File: src/rtl/uart_char_tx.sv
// uart_char_tx: buffered 8N1 serial character transmitter.
// A small FIFO absorbs characters from the upstream stage; a two-process
// FSM shifts each one out LSB first as start, 8 data bits and stop.
// Optional feature macro: UART_CHAR_TX_PARITY_EN inserts an even-parity
// bit between the data bits and the stop bit.
module uart_char_tx #(
  parameter int CLK_DIV    = 16,
  parameter int FIFO_DEPTH = 4
) (
  input  logic                          clk,
  input  logic                          reset_n,
  input  logic [7:0]                    char_in,
  input  logic                          char_valid,
  output logic                          char_ready,
  output logic                          tx,
  output logic                          busy,
  output logic [$clog2(FIFO_DEPTH):0]   fifo_level
);

  localparam int BW = $clog2(CLK_DIV);
  localparam int AW = $clog2(FIFO_DEPTH);
  localparam int LW = AW + 1;
  localparam logic [BW-1:0] BAUD_LAST  = BW'(CLK_DIV - 1);
  localparam logic [LW-1:0] LEVEL_FULL = LW'(FIFO_DEPTH);

  typedef enum logic [2:0] {
    IDLE   = 3'd0,
    START  = 3'd1,
    DATA   = 3'd2,
    STOP   = 3'd3
`ifdef UART_CHAR_TX_PARITY_EN
    , PARITY = 3'd4
`endif
  } state_t;

`ifdef UART_CHAR_TX_PARITY_EN
  // Even parity: the parity bit makes the total count of ones even.
  function automatic logic even_parity(input logic [7:0] data);
    return ^data;
  endfunction
`endif

  logic [7:0]    mem [FIFO_DEPTH];
  logic [AW-1:0] wr_ptr;
  logic [AW-1:0] rd_ptr;

  state_t        state;
  state_t        state_next;
  logic [BW-1:0] baud;
  logic [BW-1:0] baud_next;
  logic [2:0]    bit_idx;
  logic [2:0]    bit_next;
  logic [7:0]    shift_data;
  logic [7:0]    data_next;
  logic          tx_next;
  logic          busy_next;
  logic          push;
  logic          pop;
  logic          bit_end;

  // Ready depends only on the registered level, so a full FIFO never
  // accepts even when the shifter pops on the same edge.
  assign char_ready = (fifo_level != LEVEL_FULL);
  assign push       = char_valid && char_ready;
  assign bit_end    = (baud == BAUD_LAST);

  // Next-state, pop decision and the registered line value for the next cycle.
  always_comb begin
    state_next = state;
    baud_next  = bit_end ? {BW{1'b0}} : (baud + BW'(1));
    bit_next   = bit_idx;
    data_next  = shift_data;
    pop        = 1'b0;
    case (state)
      IDLE: begin
        baud_next = {BW{1'b0}};
        if (fifo_level != {LW{1'b0}}) begin
          pop        = 1'b1;
          data_next  = mem[rd_ptr];
          bit_next   = 3'd0;
          state_next = START;
        end else begin
          state_next = IDLE;
        end
      end
      START: begin
        if (bit_end) begin
          bit_next   = 3'd0;
          state_next = DATA;
        end else begin
          state_next = START;
        end
      end
      DATA: begin
        if (bit_end) begin
          if (bit_idx == 3'd7) begin
`ifdef UART_CHAR_TX_PARITY_EN
            state_next = PARITY;
`else
            state_next = STOP;
`endif
          end else begin
            bit_next = bit_idx + 3'd1;
          end
        end else begin
          state_next = DATA;
        end
      end
`ifdef UART_CHAR_TX_PARITY_EN
      PARITY: begin
        if (bit_end) begin
          state_next = STOP;
        end else begin
          state_next = PARITY;
        end
      end
`endif
      STOP: begin
        // Back-to-back frames: the next character is popped on the last
        // stop-bit cycle so the following start bit has no idle gap.
        if (bit_end) begin
          if (fifo_level != {LW{1'b0}}) begin
            pop        = 1'b1;
            data_next  = mem[rd_ptr];
            bit_next   = 3'd0;
            state_next = START;
          end else begin
            state_next = IDLE;
          end
        end else begin
          state_next = STOP;
        end
      end
      default: begin
        state_next = IDLE;
        baud_next  = {BW{1'b0}};
      end
    endcase

    case (state_next)
      IDLE:    tx_next = 1'b1;
      START:   tx_next = 1'b0;
      DATA:    tx_next = data_next[bit_next];
`ifdef UART_CHAR_TX_PARITY_EN
      PARITY:  tx_next = even_parity(data_next);
`endif
      STOP:    tx_next = 1'b1;
      default: tx_next = 1'b1;
    endcase
    busy_next = (state_next != IDLE);
  end

  // FSM, baud/bit counters, frame data and registered line outputs.
  always_ff @(posedge clk or negedge reset_n) begin
    if (!reset_n) begin
      state      <= IDLE;
      baud       <= {BW{1'b0}};
      bit_idx    <= 3'd0;
      shift_data <= 8'h00;
      tx         <= 1'b1;
      busy       <= 1'b0;
    end else begin
      state      <= state_next;
      baud       <= baud_next;
      bit_idx    <= bit_next;
      shift_data <= data_next;
      tx         <= tx_next;
      busy       <= busy_next;
    end
  end

  // FIFO pointers and level; power-of-two depth makes the pointers wrap.
  always_ff @(posedge clk or negedge reset_n) begin
    if (!reset_n) begin
      wr_ptr     <= {AW{1'b0}};
      rd_ptr     <= {AW{1'b0}};
      fifo_level <= {LW{1'b0}};
    end else begin
      if (push) begin
        wr_ptr <= wr_ptr + AW'(1);
      end
      if (pop) begin
        rd_ptr <= rd_ptr + AW'(1);
      end
      case ({push, pop})
        2'b10:   fifo_level <= fifo_level + LW'(1);
        2'b01:   fifo_level <= fifo_level - LW'(1);
        default: fifo_level <= fifo_level;
      endcase
    end
  end

  // FIFO storage; contents are don't-care after reset.
  always_ff @(posedge clk) begin
    if (push) begin
      mem[wr_ptr] <= char_in;
    end
  end

endmodule

File: config.mk
export PLATFORM = asap7
export DESIGN_NAME = uart_char_tx
export DESIGN_NICKNAME = d
export VERILOG_FILES = /design/src/rtl/uart_char_tx.sv
export SDC_FILE = /design/constraint.sdc
export NUM_CORES = 1
export LEC_CHECK = 0
export ABC_AREA = 1
export BUFFER_PORTS_ARGS = -buffer_cell BUFx2_ASAP7_75t_R
export CORE_ASPECT_RATIO = 0.6
export CORE_MARGIN = 1.2
export CORE_UTILIZATION = 40
export CORNER = BC
export CTS_BUF_LIST = BUFx2_ASAP7_75t_R BUFx4_ASAP7_75t_R BUFx8_ASAP7_75t_R
export CTS_CLUSTER_SIZE = 20
export DETAILED_ROUTE_END_ITERATION = 12
export PLACE_DENSITY_LB_ADDON = 0.15
export SLEW_MARGIN = 20
export SYNTH_ARGS = -nofsm -noshare
export SYNTH_HDL_FRONTEND = slang
export SYNTH_SLANG_ARGS = --single-unit
export TNS_END_PERCENT = 5
File: constraint.sdc
# times in ps, capacitances in fF
create_clock -name clk -period 240 [get_ports clk]
set_input_delay 24 -clock clk [delete_from_list [all_inputs] [get_ports clk]]
set_output_delay 24 -clock clk [all_outputs]
set_load 3 [all_outputs]
# Word level (Yosys, flattened, before mapping)
# Memory sizes are Yosys's and may differ from the RTL's.
# Cells that the tools add are included.
classes:
  add_sub_neg: 6
  n_lt_le_gt_ge: 1
  n_eq_ne: 10
  n_mux: 26
  reduce_logical: 6
ops:
  columns: ["op", "n"]
  rows:
  - ["$mux 3", 8]
  - ["$pmux 3 s4", 2]
  - ["$mux 8", 2]
  - ["$pmux 8 s2", 1]
  - ["$eq 3x2->1 const B", 3]
  - ["$mux 4", 2]
  - ["$add 3x1->3 const B", 2]
  - ["$eq 3x1->1 const B", 2]
  - ["$mux 1", 6]
  - ["$pmux 3 s2", 1]
  - ["$reduce_bool 3->1", 2]
  - ["$add 2x1->2 const B", 2]
  - ["$add 4x1->4 const B", 1]
  - ["$eq 4x4->1 const B", 1]
  - ["$lt 3x4->1 const B", 1]
  - ["$pmux 1 s2", 2]
  - ["$bmux 1 s3", 1]
  - ["$eq 3x3->1 const B", 1]
  - ["$logic_not 3->1", 1]
  - ["$ne 3x3->1 const B", 1]
  - ["$reduce_or 3->1", 1]
  - ["$sub 3x1->3 const B", 1]
  - ["$eq 2x1->1 const B", 1]
  - ["$eq 2x2->1 const B", 1]
  - ["other kinds (3)", 3]
word_totals:
  reg_bits: 27
  mem_bits_rw: 32
  wordCells: 59
  mem_count: 1
memory_table:
  columns: ["name", "depth", "width", "read_ports", "rd_clocked_by_memory_dff", "wr", "line_no", "source"]
  rows:
  - ["mem", 4, 8, 1, 0, 1, "43", "logic [7:0] mem [FIFO_DEPTH];"]

# Depth between registers and ports, before layout
# Gate-level depths: netlist of run 1.
depth:
  word_depth: 7
  depth_mapped: 12
  ltp_nobuf: 12

# Least setup slack after synthesis of run 1
# No wires, ideal clock.
synth_timing:
  kind: "register -> register"
  start: "reg fifo_level[0]"
  end: "mem mem[1][5]"
  setup_ps: 15.0
  t_arrival_ps: 199.2
  t_required_ps: 225.0
  path_slack_ps: 25.8
  stages_incl_launch_ff: 10
  n_path_buf: 1
  period_less_slack_ps: 214.2
  path_cell_list: "DFFASRHQNx1 AND2x2 NAND2x2 AND2x4 INVx2 NOR2x2 NAND2x1 BUFx3 NAND2x1 OA21x2"
synth_between:
  elab_chain_cells: 4
synth_lines:
  columns: ["element", "line_no", "source"]
  rows:
  - ["start: declaration", "17", "output logic [$clog2(FIFO_DEPTH):0] fifo_level"]
  - ["start signal: assignment", "177", "fifo_level <= {LW{1'b0}};"]
  - ["start signal: assignment", "186", "2'b10: fifo_level <= fifo_level + LW'(1);"]
  - ["start signal: assignment", "187", "2'b01: fifo_level <= fifo_level - LW'(1);"]
  - ["$ne 3x3->1", "63", "assign char_ready = (fifo_level != LEVEL_FULL);"]
  - ["named net char_ready", "14", "output logic char_ready,"]
  - ["$logic_and 1x1->1", "64", "assign push = char_valid && char_ready;"]
  - ["$mux 1", "195", "if (push) begin"]
  - ["$mux 1 (implied by the code)", "196", "mem[wr_ptr] <= char_in;"]
  - ["end: declaration", "43", null]
# The timed path passes the listed nets, and every way through them passes these cells.

# Worst setup path in the final report of run 1
layout_timing:
  start: "reg baud[2]"
  end: "reg tx"
layout_between:
  elab_chain_cells: 6
layout_lines:
  columns: ["element", "line_no", "source"]
  rows:
  - ["start: declaration", "49", "logic [BW-1:0] baud;"]
  - ["start signal: assignment", "157", "baud <= {BW{1'b0}};"]
  - ["start signal: assignment", "164", "baud <= baud_next;"]
  - ["$eq 4x4->1", "65", "assign bit_end = (baud == BAUD_LAST);"]
  - ["$mux 8", "121", "if (bit_end) begin"]
  - ["$pmux 8 s2", "74", "case (state)"]
  - ["named net data_next[5]", "54", "logic [7:0] data_next;"]
  - ["$bmux 1 s3", "143", "DATA: tx_next = data_next[bit_next];"]
  - ["$mux 1 (implied by the code)", "143", null]
  - ["$pmux 1 s2", "140", "case (state_next)"]
  - ["named net tx_next", "55", "logic tx_next;"]
  - ["end signal: assignment", "167", "tx <= tx_next;"]
  - ["end: declaration", "15", "output logic tx,"]
# The timed path passes the listed nets, and every way through them passes these cells. The select of a mux whose other input is x is not followed.
# A chain may end at the register's enable or synchronous reset.

==> metrics, run 1 <==
Core Rows 29; Core ar. 104 um^2; clk buf depth 2; global routing M2 resource utilization 0.161; full die area 165 um^2; crit path kind flop to flop; share of flip-flops with an asynchronous set or reset 0.448; layout overhead on the synthesized area 12.2%; final critical path time including I/O delays and setup 228 ps; number of failing hold endpoints at the final stage 0; start point of the critical path baud[2]; RSZ-0062 raised after global routing false; CP Capture Point tx; slew of the pin with the lowest slew margin 92.5 ps; via count of the routed design 2689; fraction of final layout cells with drive strength greater than 1 0.311; class of the tightest hold or removal check input port to asynchronous set/reset pin; worst slack at placement 15.9 ps; post-DR wirelength/cell 1.74 um; post-synth cell types 29; placed wire-length estimate 540 um; leakage power 28.8 nW; GR peak layer M2; M4 GRT Util 0.0260; number of cells on the worst reg-to-reg path 10; critical path cell sequence NOR2x2 -> NAND2x2 -> NAND2x2 -> NAND2x2 -> INVx1 -> OAI21x1 -> NAND2x1 -> NAND2x1 -> NAND2x1 -> AOI21x1; die width 15.8 um; wire length of the first global-routing pass 1.20 mm; total number of yosys warnings 1; flop-to-flop setup slack 12 ps; count of TritonRoute iterations in the first routing pass 3; Max Fanout on Critical Path 13; number of port buffers 16; nature of the critical path startpoint flop; worst-skew pair later-pin latency 46 ps; Cell Area, Synth 43.1 um^2; smallest setup slack after layout 11.8 ps; clock transition at the registers of the reported paths 16 ps; reg2reg end tx; drt initial violations 34; clock root cell BUFx4_ASAP7_75t_R; antenna fix cells 0; Worst EP required 272 ps; final worst-path cycle share 0.951; maximum number of pins on one net before global-route repair 27; relative max-transition margin 0.711; initial standard-cell utilization of the core 0.413; max-cap check violation count 0; io pins 17; number of synthesized register bits 58; endpoints failing setup 0; Gates resized, CTS repair 0; Total GRT Usage 0.0583; Routability Congestion 0.546; PD cells 27800 nW/um^2; CP max-delay cell DFFASRHQNx1_ASAP7_75t_R; remaining global-route overflow 0; global-route track usage on M3 0.0868; Final Skew 2.72 ps; Max H-tree Level 3; cell class contributing the biggest share of worst-path delay simple AND/OR/NAND/NOR gates; CTS tree built; number of clock sinks 58; startpoint of the worst register-to-register path baud[2]; number of standard cells after synthesis 309; Die Y-Extent 10.4 um; setup TNS after final layout 0 ps; dominant synthesized flop cell DFFHQNx1_ASAP7_75t_R; post-detailed-routing wire length 740 um; via-per-instance ratio 6.33; critical path arrival 260 ps; Antenna Nets Post-Route 0; sequential-to-total area share from yosys stat 0.445; Post-route DRC 0; fin nets 373; Avg Inst Size Synth 0.140 um^2; fill cell total of the finished layout 546; Final Slew Violations 0; kind of end point of the critical path flop; TritonCTS Buffers 9; top achievable clock speed 4380 MHz; maximum VDD drop 0.00523 V; buffering stage count on the worst path with inverters included 1; maximum cell stage delay along the critical path 55 ps; outcome finished, final reports clean; critical path depth 10; via count of the first global-routing pass 2420
-- worst min-delay path by stage --
stage | start | to | slack [ps]
detailed placement | shift_data[5] | shift_data[5] | 39
floorplan | reset_n | tx | -2
global placement | shift_data[5] | shift_data[5] | 39
CTS | reset_n | shift_data[0] | 0.04
finish | reset_n | baud[1] | 1
global route | reset_n | shift_data[0] | 0.7
-- cell type report --
class                   instances  area [um^2]  area share
multi-input cells             206         21.1       0.437
clock buffers                  10        0.991      0.0205
repair buffers                 31         2.35      0.0485
clock inverters                 6        0.423     0.00874
inverters                      30         1.47      0.0304
flip-flops and latches         58         19.2       0.397
well taps                      58         1.69      0.0350
tie cells                      26         1.14      0.0235
-- state kept, by name, summed over array words and instances, names as in the netlist --
signal	count
fifo_level	3
baud	4
wr_ptr	2
shift_data	8
rd_ptr	2
state	2
bit_idx	3
busy	1
tx	1
mem	32
-- cells in the mapped netlist (2+ instances only) --
| cell | count | area (um^2) |
|---|---|---|
| NOR2x2_ASAP7_75t_R | 8 | 1.17 |
| BUFx2_ASAP7_75t_R | 7 | 0.510 |
| BUFx3_ASAP7_75t_R | 6 | 0.525 |
| AO21x1_ASAP7_75t_R | 55 | 4.81 |
| DFFHQNx1_ASAP7_75t_R | 32 | 9.33 |
| NOR2x1_ASAP7_75t_R | 31 | 2.71 |
| OA21x2_ASAP7_75t_R | 15 | 1.53 |
| INVx2_ASAP7_75t_R | 6 | 0.350 |
| AND2x2_ASAP7_75t_R | 11 | 0.962 |
| OAI21x1_ASAP7_75t_R | 15 | 1.75 |
| AND2x4_ASAP7_75t_R | 2 | 0.292 |
| NAND2x2_ASAP7_75t_R | 6 | 0.875 |
| OR2x2_ASAP7_75t_R | 4 | 0.350 |
| AND3x1_ASAP7_75t_R | 7 | 0.612 |
| AOI21x1_ASAP7_75t_R | 13 | 1.52 |
| DFFASRHQNx1_ASAP7_75t_R | 26 | 9.86 |
| XOR2x2_ASAP7_75t_R | 6 | 0.962 |
| NAND2x1_ASAP7_75t_R | 24 | 2.10 |
| INVx1_ASAP7_75t_R | 22 | 0.962 |
| OA22x2_ASAP7_75t_R | 4 | 0.583 |
-- layout by cell type (no fill, tap or decap) --
cell type / instances
OA21x2_ASAP7_75t_R: 15
NOR2x2_ASAP7_75t_R: 8
INVx2_ASAP7_75t_R: 8
AO221x2_ASAP7_75t_R: 1
DFFHQNx1_ASAP7_75t_R: 32
OAI21x1_ASAP7_75t_R: 15
NAND2x2_ASAP7_75t_R: 6
BUFx4_ASAP7_75t_R: 9
XOR2x2_ASAP7_75t_R: 6
NAND2x1_ASAP7_75t_R: 24
BUFx3_ASAP7_75t_R: 6
AOI21x1_ASAP7_75t_R: 13
DFFASRHQNx1_ASAP7_75t_R: 26
BUFx2_ASAP7_75t_R: 26
AO21x1_ASAP7_75t_R: 55
NAND3x2_ASAP7_75t_R: 1
TIEHIx1_ASAP7_75t_R: 26
OA22x2_ASAP7_75t_R: 4
XNOR2x2_ASAP7_75t_R: 1
OR2x2_ASAP7_75t_R: 4
NOR3x1_ASAP7_75t_R: 1
INVx4_ASAP7_75t_R: 2
AND2x2_ASAP7_75t_R: 11
AND2x4_ASAP7_75t_R: 2
NOR2x1_ASAP7_75t_R: 31
AND3x1_ASAP7_75t_R: 7
AO22x1_ASAP7_75t_R: 1
INVx1_ASAP7_75t_R: 22
INVx3_ASAP7_75t_R: 4
-- kinds of logic after synthesis --
logic type | Yosys count | share of synthesized area
AOI/OAI and AO/OA | 104 | 0.243
and+or+nand+nor | 95 | 0.221
DFF | 58 | 0.445
buffers and inverters | 44 | 0.0642
xor gates and xnor gates | 7 | 0.0260
other | 1 | 0.00101
-- power breakdown --
part | switching, W | total (W) | internal (W)
Clock | 0.000143 | 0.000249 | 0.000106
Sequential | 0.0000975 | 0.000642 | 0.000544
Combinational | 0.000210 | 0.000457 | 0.000247
-- layer usage --
layer  part of all wire  routed length, um
M3                 0.39                286
M2                 0.52                384
M4                0.072                 53
M6                    0                  0
M5                0.020                 15
M7                    0                  0
-- what timing repair did --
| item | 4_1_cts | 5_1_grt |
|---|---|---|
| setup buffers | 0 | 0 |
| hold buffers | 9 | 0 |
| hold endpoints to repair | 54 | 0 |
-- stage by stage --
step | cells | power, W | hold WS [ps] | util | instance area, um^2
after CTS | 425 | 0.00135 | 0.0358 | 0.463 | 48.4
after global routing | 425 | 0.00140 | 0.746 | 0.463 | 48.4
final | 425 | 0.00135 | 1.14 | 0.463 | 48.4
after floorplan | 334 | 0.00106 | -1.79 | - | 44.2
after global placement | 400 | 0.00111 | 38.8 | 0.443 | 46.3
after detailed placement | 400 | 0.00111 | 38.9 | 0.443 | 46.3
Power figures use the tool's default switching activity.
==> run 2: changes to the inputs <==
Settings changed: RECOVER_POWER set to 100.
==> metrics, run 2 (synthesis gave the netlist of run 1 again) <==
number of port buffers 16 (unchanged); CP max-delay cell DFFASRHQNx1_ASAP7_75t_R; Die Y-Extent 10.4 um (unchanged); Worst EP required 273 ps (+2 ps); cell class contributing the biggest share of worst-path delay simple AND/OR/NAND/NOR gates; critical path cell sequence AND2x4 -> NOR2x2 -> NOR2x1 -> NAND2x2 -> INVx1 -> OAI21x1 -> NAND2x1 -> NAND2x1 -> NAND2x1 -> AOI21x1; TritonCTS Buffers 9 (unchanged); Core Rows 29 (unchanged); Gates resized, CTS repair 0 (unchanged); most frequent standard cell in the layout excluding fill and tap cells AO21x1_ASAP7_75t_R; clock root cell BUFx4_ASAP7_75t_R; count of TritonRoute iterations in the first routing pass 3 (unchanged); setup TNS after final layout 0 ps (unchanged); layout overhead on the synthesized area 11.7%; maximum VDD drop 0.00523 V (about the same); part of the total power dissipated in sequential elements 0.478 (+0.002); largest registers mem (32), shift_data (8), baud (4); outcome finished, final reports clean; class of the tightest hold or removal check input port to asynchronous set/reset pin; fin nets 373 (unchanged); wire length of the first global-routing pass 1.20 mm (unchanged); number of clock sinks 58 (unchanged); critical path arrival 262 ps (+2 ps); maximum cell stage delay along the critical path 61 ps (+6 ps); switching power summed over all nets 0.000448 W (-0.55%); via count of the routed design 2686 (-0.11%); PD cells 27900 nW/um^2 (about the same); initial standard-cell utilization of the core 0.413 (unchanged); via count of the first global-routing pass 2420 (unchanged); endpoints failing setup 0 (unchanged); drt initial violations 34 (unchanged); Cell Int Power 0.000894 W (-0.31%); post-CTS setup buffer count 0 (unchanged); commonest non-fill, non-tap cells in the layout AO21x1_ASAP7_75t_R, NOR2x1_ASAP7_75t_R, DFFHQNx1_ASAP7_75t_R; Placed Cells 400 (unchanged); non-filler instance count after layout 425 (unchanged); top achievable clock speed 4380 MHz (-0.13%); RSZ-0062 raised after global routing false; placed wire-length estimate 540 um (unchanged); full die area 165 um^2 (unchanged); final critical path time including I/O delays and setup 229 ps (+0.295 ps); Core ar. 104 um^2 (unchanged); switching fraction of total power 0.334 (-0.000518); Final Slew Violations 0 (unchanged); clk buf depth 2 (unchanged); register with the most flip-flops mem; Max Fanout on Critical Path 13 (unchanged); Total GRT Usage 0.0583 (unchanged); die width 15.8 um (unchanged); slew of the pin with the lowest slew margin 92.5 ps (+0.0238 ps); final worst-path cycle share 0.952 (+0.00123); Final Skew 2.72 ps (+0.000450 ps); fill cell total of the finished layout 549 (+0.55%); CTS tree built; crit path kind flop to flop; Post-route DRC 0 (unchanged); most used cell, CP NAND2x1_ASAP7_75t_R; Routability Congestion 0.546 (unchanged); via-per-instance ratio 6.32 (-0.11%); post-DR wirelength/cell 1.74 um (+0.14%); buffering stage count on the worst path with inverters included 1 (unchanged); max reg flops 32 (unchanged); clock transition at the registers of the reported paths 16 ps (about the same); worst-skew pair later-pin latency 46 ps (about the same); io pins 17 (unchanged); flop-to-flop setup slack 11 ps (about the same); leakage power 28.5 nW (-1.1%); nature of the critical path startpoint flop; number of failing hold endpoints at the final stage 0 (unchanged); Max H-tree Level 3 (unchanged); maximum number of pins on one net before global-route repair 27 (unchanged); Clk network pwr share 0.186 (about the same); Comb pwr share 0.337 (-0.002); remaining global-route overflow 0 (unchanged); max-cap check violation count 0 (unchanged); kind of end point of the critical path flop; relative max-transition margin 0.711 (about the same); fraction of final layout cells with drive strength greater than 1 0.300 (-0.0109); post-detailed-routing wire length 741 um (+0.14%); antenna fix cells 0 (unchanged); Antenna Nets Post-Route 0 (unchanged)
run 2: power by group through the flow:
| stage | sequential [W] | combinational (W) | clock [W] |
|---|---|---|---|
| after floorplan | 0.000643 | 0.000414 | 0 |
| after global placement | 0.000654 | 0.000451 | 0 |
| after detailed placement | 0.000653 | 0.000453 | 0 |
| after CTS | 0.000642 | 0.000458 | 0.000254 |
| after global routing | 0.000649 | 0.000477 | 0.000264 |
| final | 0.000641 | 0.000452 | 0.000249 |
run 2: metal layers:
metal	share of wire	wire length, um	vias up	track usage
M1	-	-	1084	-
M2	0.52	386	1489	0.161
M3	0.38	285	93	0.0868
M4	0.072	53	20	0.0260
M5	0.020	15	0	0.0163
M6	0	0	0	0
M7	0	0	-	0
run 2: path summary, 6_finish.rpt:
path	startpoint	end	cells after the start
max in group asynchronous	reset_n	tx	2
min in group clk	char_in[6]	mem[2][6]	3
worst max-delay path	state[1]	tx	10
worst max register to register	state[1]	tx	10
worst min register to register	shift_data[5]	shift_data[5]	1
worst min-delay path	reset_n	baud[1]	2
run 2: cell type report:
type | count | area (um^2) | share of cell area
Inverter | 30 | 1.44 | 0.0300
Clock buffer | 10 | 0.991 | 0.0206
Tie cell | 26 | 1.14 | 0.0236
Multi-Input combinational cell | 206 | 21.0 | 0.436
Tap cell | 58 | 1.69 | 0.0351
Timing Repair Buffer | 31 | 2.30 | 0.0478
Clock inverter | 6 | 0.423 | 0.00878
Sequential cell | 58 | 19.2 | 0.398
run 2: repair_timing:
action,in CTS,in global routing
endpoints found under the hold margin,54,0
hold buffers,9,0
endpoints found under the setup margin,0,0
run 2: metrics by stage:
step | util | hold slack [ps] | instance area, um^2 | setup slack, ps | power (W)
global placement | 0.443 | 38.8 | 46.3 | 15.3 | 0.00111
floorplan | - | -1.79 | 44.2 | 25.8 | 0.00106
CTS | 0.463 | 0.0358 | 48.4 | 11.9 | 0.00135
global route | 0.461 | 0.746 | 48.2 | 1.87 | 0.00139
detailed placement | 0.443 | 38.9 | 46.3 | 15.9 | 0.00111
finish | 0.461 | 1.14 | 48.2 | 11.5 | 0.00134
==> run 3: changes to the inputs <==
Settings changed: HOLD_SLACK_MARGIN set to 10.0.
==> metrics, run 3 (synthesis gave the netlist of run 1 again) <==
outcome finished, final reports clean; cell class contributing the biggest share of worst-path delay simple AND/OR/NAND/NOR gates; commonest non-fill, non-tap cells in the layout AO21x1_ASAP7_75t_R, BUFx2_ASAP7_75t_R, NOR2x1_ASAP7_75t_R, DFFHQNx1_ASAP7_75t_R; buffering stage count on the worst path with inverters included 1 (unchanged); number of port buffers 16 (unchanged); startpoint of the worst register-to-register path state[1]; Worst EP required 273 ps (about the same); via-per-instance ratio 6.28 (-0.69%); reg2reg end tx; utilization after layout 0.470 (+0.00908); number of clock sinks 58 (unchanged); fraction of final layout cells with drive strength greater than 1 0.324 (+0.0240); M3 Routed Length 288 um (+1.1%); Antenna Nets Post-Route 0 (unchanged); max reg flops 32 (unchanged); Comb pwr share 0.339 (+0.002); switching fraction of total power 0.334 (about the same); nature of the critical path startpoint flop; HP Start char_in[6]; wire length on M2 390 um (+1.0%); layout overhead on the synthesized area 13.9%; most used cell, CP NAND2x1_ASAP7_75t_R; worst-skew pair later-pin latency 46 ps (about the same); antenna fix cells 0 (unchanged); critical path depth 10 (unchanged); number of failing hold endpoints at the final stage 0 (unchanged); Gates resized, CTS repair 0 (unchanged); slew of the pin with the lowest slew margin 97.8 ps (+5.31 ps); number of cells on the worst reg-to-reg path 10 (unchanged); post-detailed-routing wire length 752 um (+1.5%); GR peak layer M2; class of the tightest hold or removal check input port to flop; critical path arrival 262 ps (about the same); Max H-tree Level 3 (unchanged); switching power summed over all nets 0.000449 W (+0.34%); maximum cell stage delay along the critical path 61 ps (about the same); CP max-delay cell DFFASRHQNx1_ASAP7_75t_R; placed wire-length estimate 540 um (unchanged); cts hold-fix bufs 22 (+13); post-DR wirelength/cell 1.72 um (-1.5%); largest registers mem (32), shift_data (8), baud (4); maximum VDD drop 0.00524 V (+0.28%); Max Fanout on Critical Path 13 (unchanged); global routing M2 resource utilization 0.166 (+0.00549); leakage power 29.0 nW (+2.0%); CTS tree built; max-cap check violation count 0 (unchanged); remaining global-route overflow 0 (unchanged); maximum number of pins on one net before global-route repair 26 (-3.7%); final worst-path cycle share 0.953 (about the same); die width 15.8 um (unchanged); io pins 17 (unchanged); Die Y-Extent 10.4 um (unchanged); most frequent standard cell in the layout excluding fill and tap cells AO21x1_ASAP7_75t_R; via count of the first global-routing pass 2496 (+3.1%); endpoints failing setup 0 (unchanged); clock transition at the registers of the reported paths 16 ps (about the same); M4 GRT Util 0.0258 (-0.000239); Routability Congestion 0.546 (unchanged); clk buf depth 2 (unchanged); fill cell total of the finished layout 547 (-0.36%); area taken by multi-input logic gates 21.0 um^2 (unchanged); critical path cell sequence AND2x4 -> NOR2x2 -> NOR2x1 -> NAND2x2 -> INVx1 -> OAI21x1 -> NAND2x1 -> NAND2x1 -> NAND2x1 -> AOI21x1; PD cells 27400 nW/um^2 (-1.6%); Final Skew 2.98 ps (+0.261 ps); full die area 165 um^2 (unchanged); start point of the critical path state[1]; drt initial violations 51 (+50%); Total GRT Usage 0.0596 (+0.00128); part of the total power dissipated in sequential elements 0.476 (-0.002); CP Capture Point tx; initial standard-cell utilization of the core 0.413 (unchanged); fin nets 386 (+3.5%); TritonCTS Buffers 9 (unchanged); Clk network pwr share 0.185 (about the same); crit path kind flop to flop; Post-route DRC 0 (unchanged); post-CTS setup buffer count 0 (unchanged); Core ar. 104 um^2 (unchanged); kind of end point of the critical path flop; Final Slew Violations 0 (unchanged); top achievable clock speed 4370 MHz (about the same); area taken by flip-flops and latches 19.2 um^2 (unchanged); global-route track usage on M3 0.0875 (+0.000745); wire length of the first global-routing pass 1.23 mm (+2.4%); clock root cell BUFx4_ASAP7_75t_R; setup TNS after final layout 0 ps (unchanged); relative max-transition margin 0.694 (-0.0166); Core Rows 29 (unchanged); via count of the routed design 2749 (+2.3%); RSZ-0062 raised after global routing false; count of TritonRoute iterations in the first routing pass 3 (unchanged); Cell Int Power 0.000897 W (+0.39%); flop-to-flop setup slack 11 ps (about the same); DR WL M4 55 um (+3.8%); final critical path time including I/O delays and setup 229 ps (+0.151 ps); register with the most flip-flops mem
[run 3: cell count changes in the layout (fill, tap and decap cells not counted)]
cell and delta:
BUFx2_ASAP7_75t_R +13
[run 3: worst min path at each step]
stage	end	slack [ps]	cells past startpoint
finish	mem[1][6]	14	4
global route	mem[1][6]	13	4
CTS	mem[1][6]	13	4
detailed placement	shift_data[5]	39	1
global placement	shift_data[5]	39	1
floorplan	tx	-2	0
[run 3: area by class of cell]
| class | instances | share of cell area |
|---|---|---|
| tie cells | 26 | 0.0232 |
| flip-flops and latches | 58 | 0.391 |
| inverters | 30 | 0.0294 |
| clock inverters | 6 | 0.00861 |
| clock buffers | 10 | 0.0202 |
| repair buffers | 44 | 0.0662 |
| multi-input cells | 206 | 0.427 |
| well taps | 58 | 0.0344 |
[run 3: metrics by stage]
| step | hold WS, ps | area (um^2) | std cells | power, W | setup WS [ps] |
|---|---|---|---|---|---|
| 6_report | 14.3 | 49.1 | 438 | 0.00135 | 11.3 |
| 5_1_grt | 13.0 | 49.1 | 438 | 0.00140 | 1.87 |
| 4_1_cts | 12.7 | 49.3 | 438 | 0.00136 | 11.9 |
| 3_5_place_dp | 38.9 | 46.3 | 400 | 0.00111 | 15.9 |
| 3_3_place_gp | 38.8 | 46.3 | 400 | 0.00111 | 15.3 |
| 2_1_floorplan | -1.79 | 44.2 | 334 | 0.00106 | 25.8 |
[run 3: power groups by stage]
stage	Sequential, W	Combinational (W)	Clock [W]
CTS	0.000642	0.000463	0.000254
finish	0.000641	0.000457	0.000249
global route	0.000649	0.000482	0.000265
detailed placement	0.000653	0.000453	0
global placement	0.000654	0.000451	0
floorplan	0.000643	0.000414	0
[run 3: layer usage]
metal | vias to the layer above | part of all wire
M4 | 20 | 0.073
M5 | 0 | 0.023
M6 | 0 | 0
M1 | 1110 | -
M3 | 106 | 0.38
M7 | - | 0
M2 | 1513 | 0.52
[run 3: worst min-delay path, cell delays in order]
cell and delay (ps):
BUFx2_ASAP7_75t_R 10, BUFx2_ASAP7_75t_R 13, AND3x1_ASAP7_75t_R 12, AO21x1_ASAP7_75t_R 12
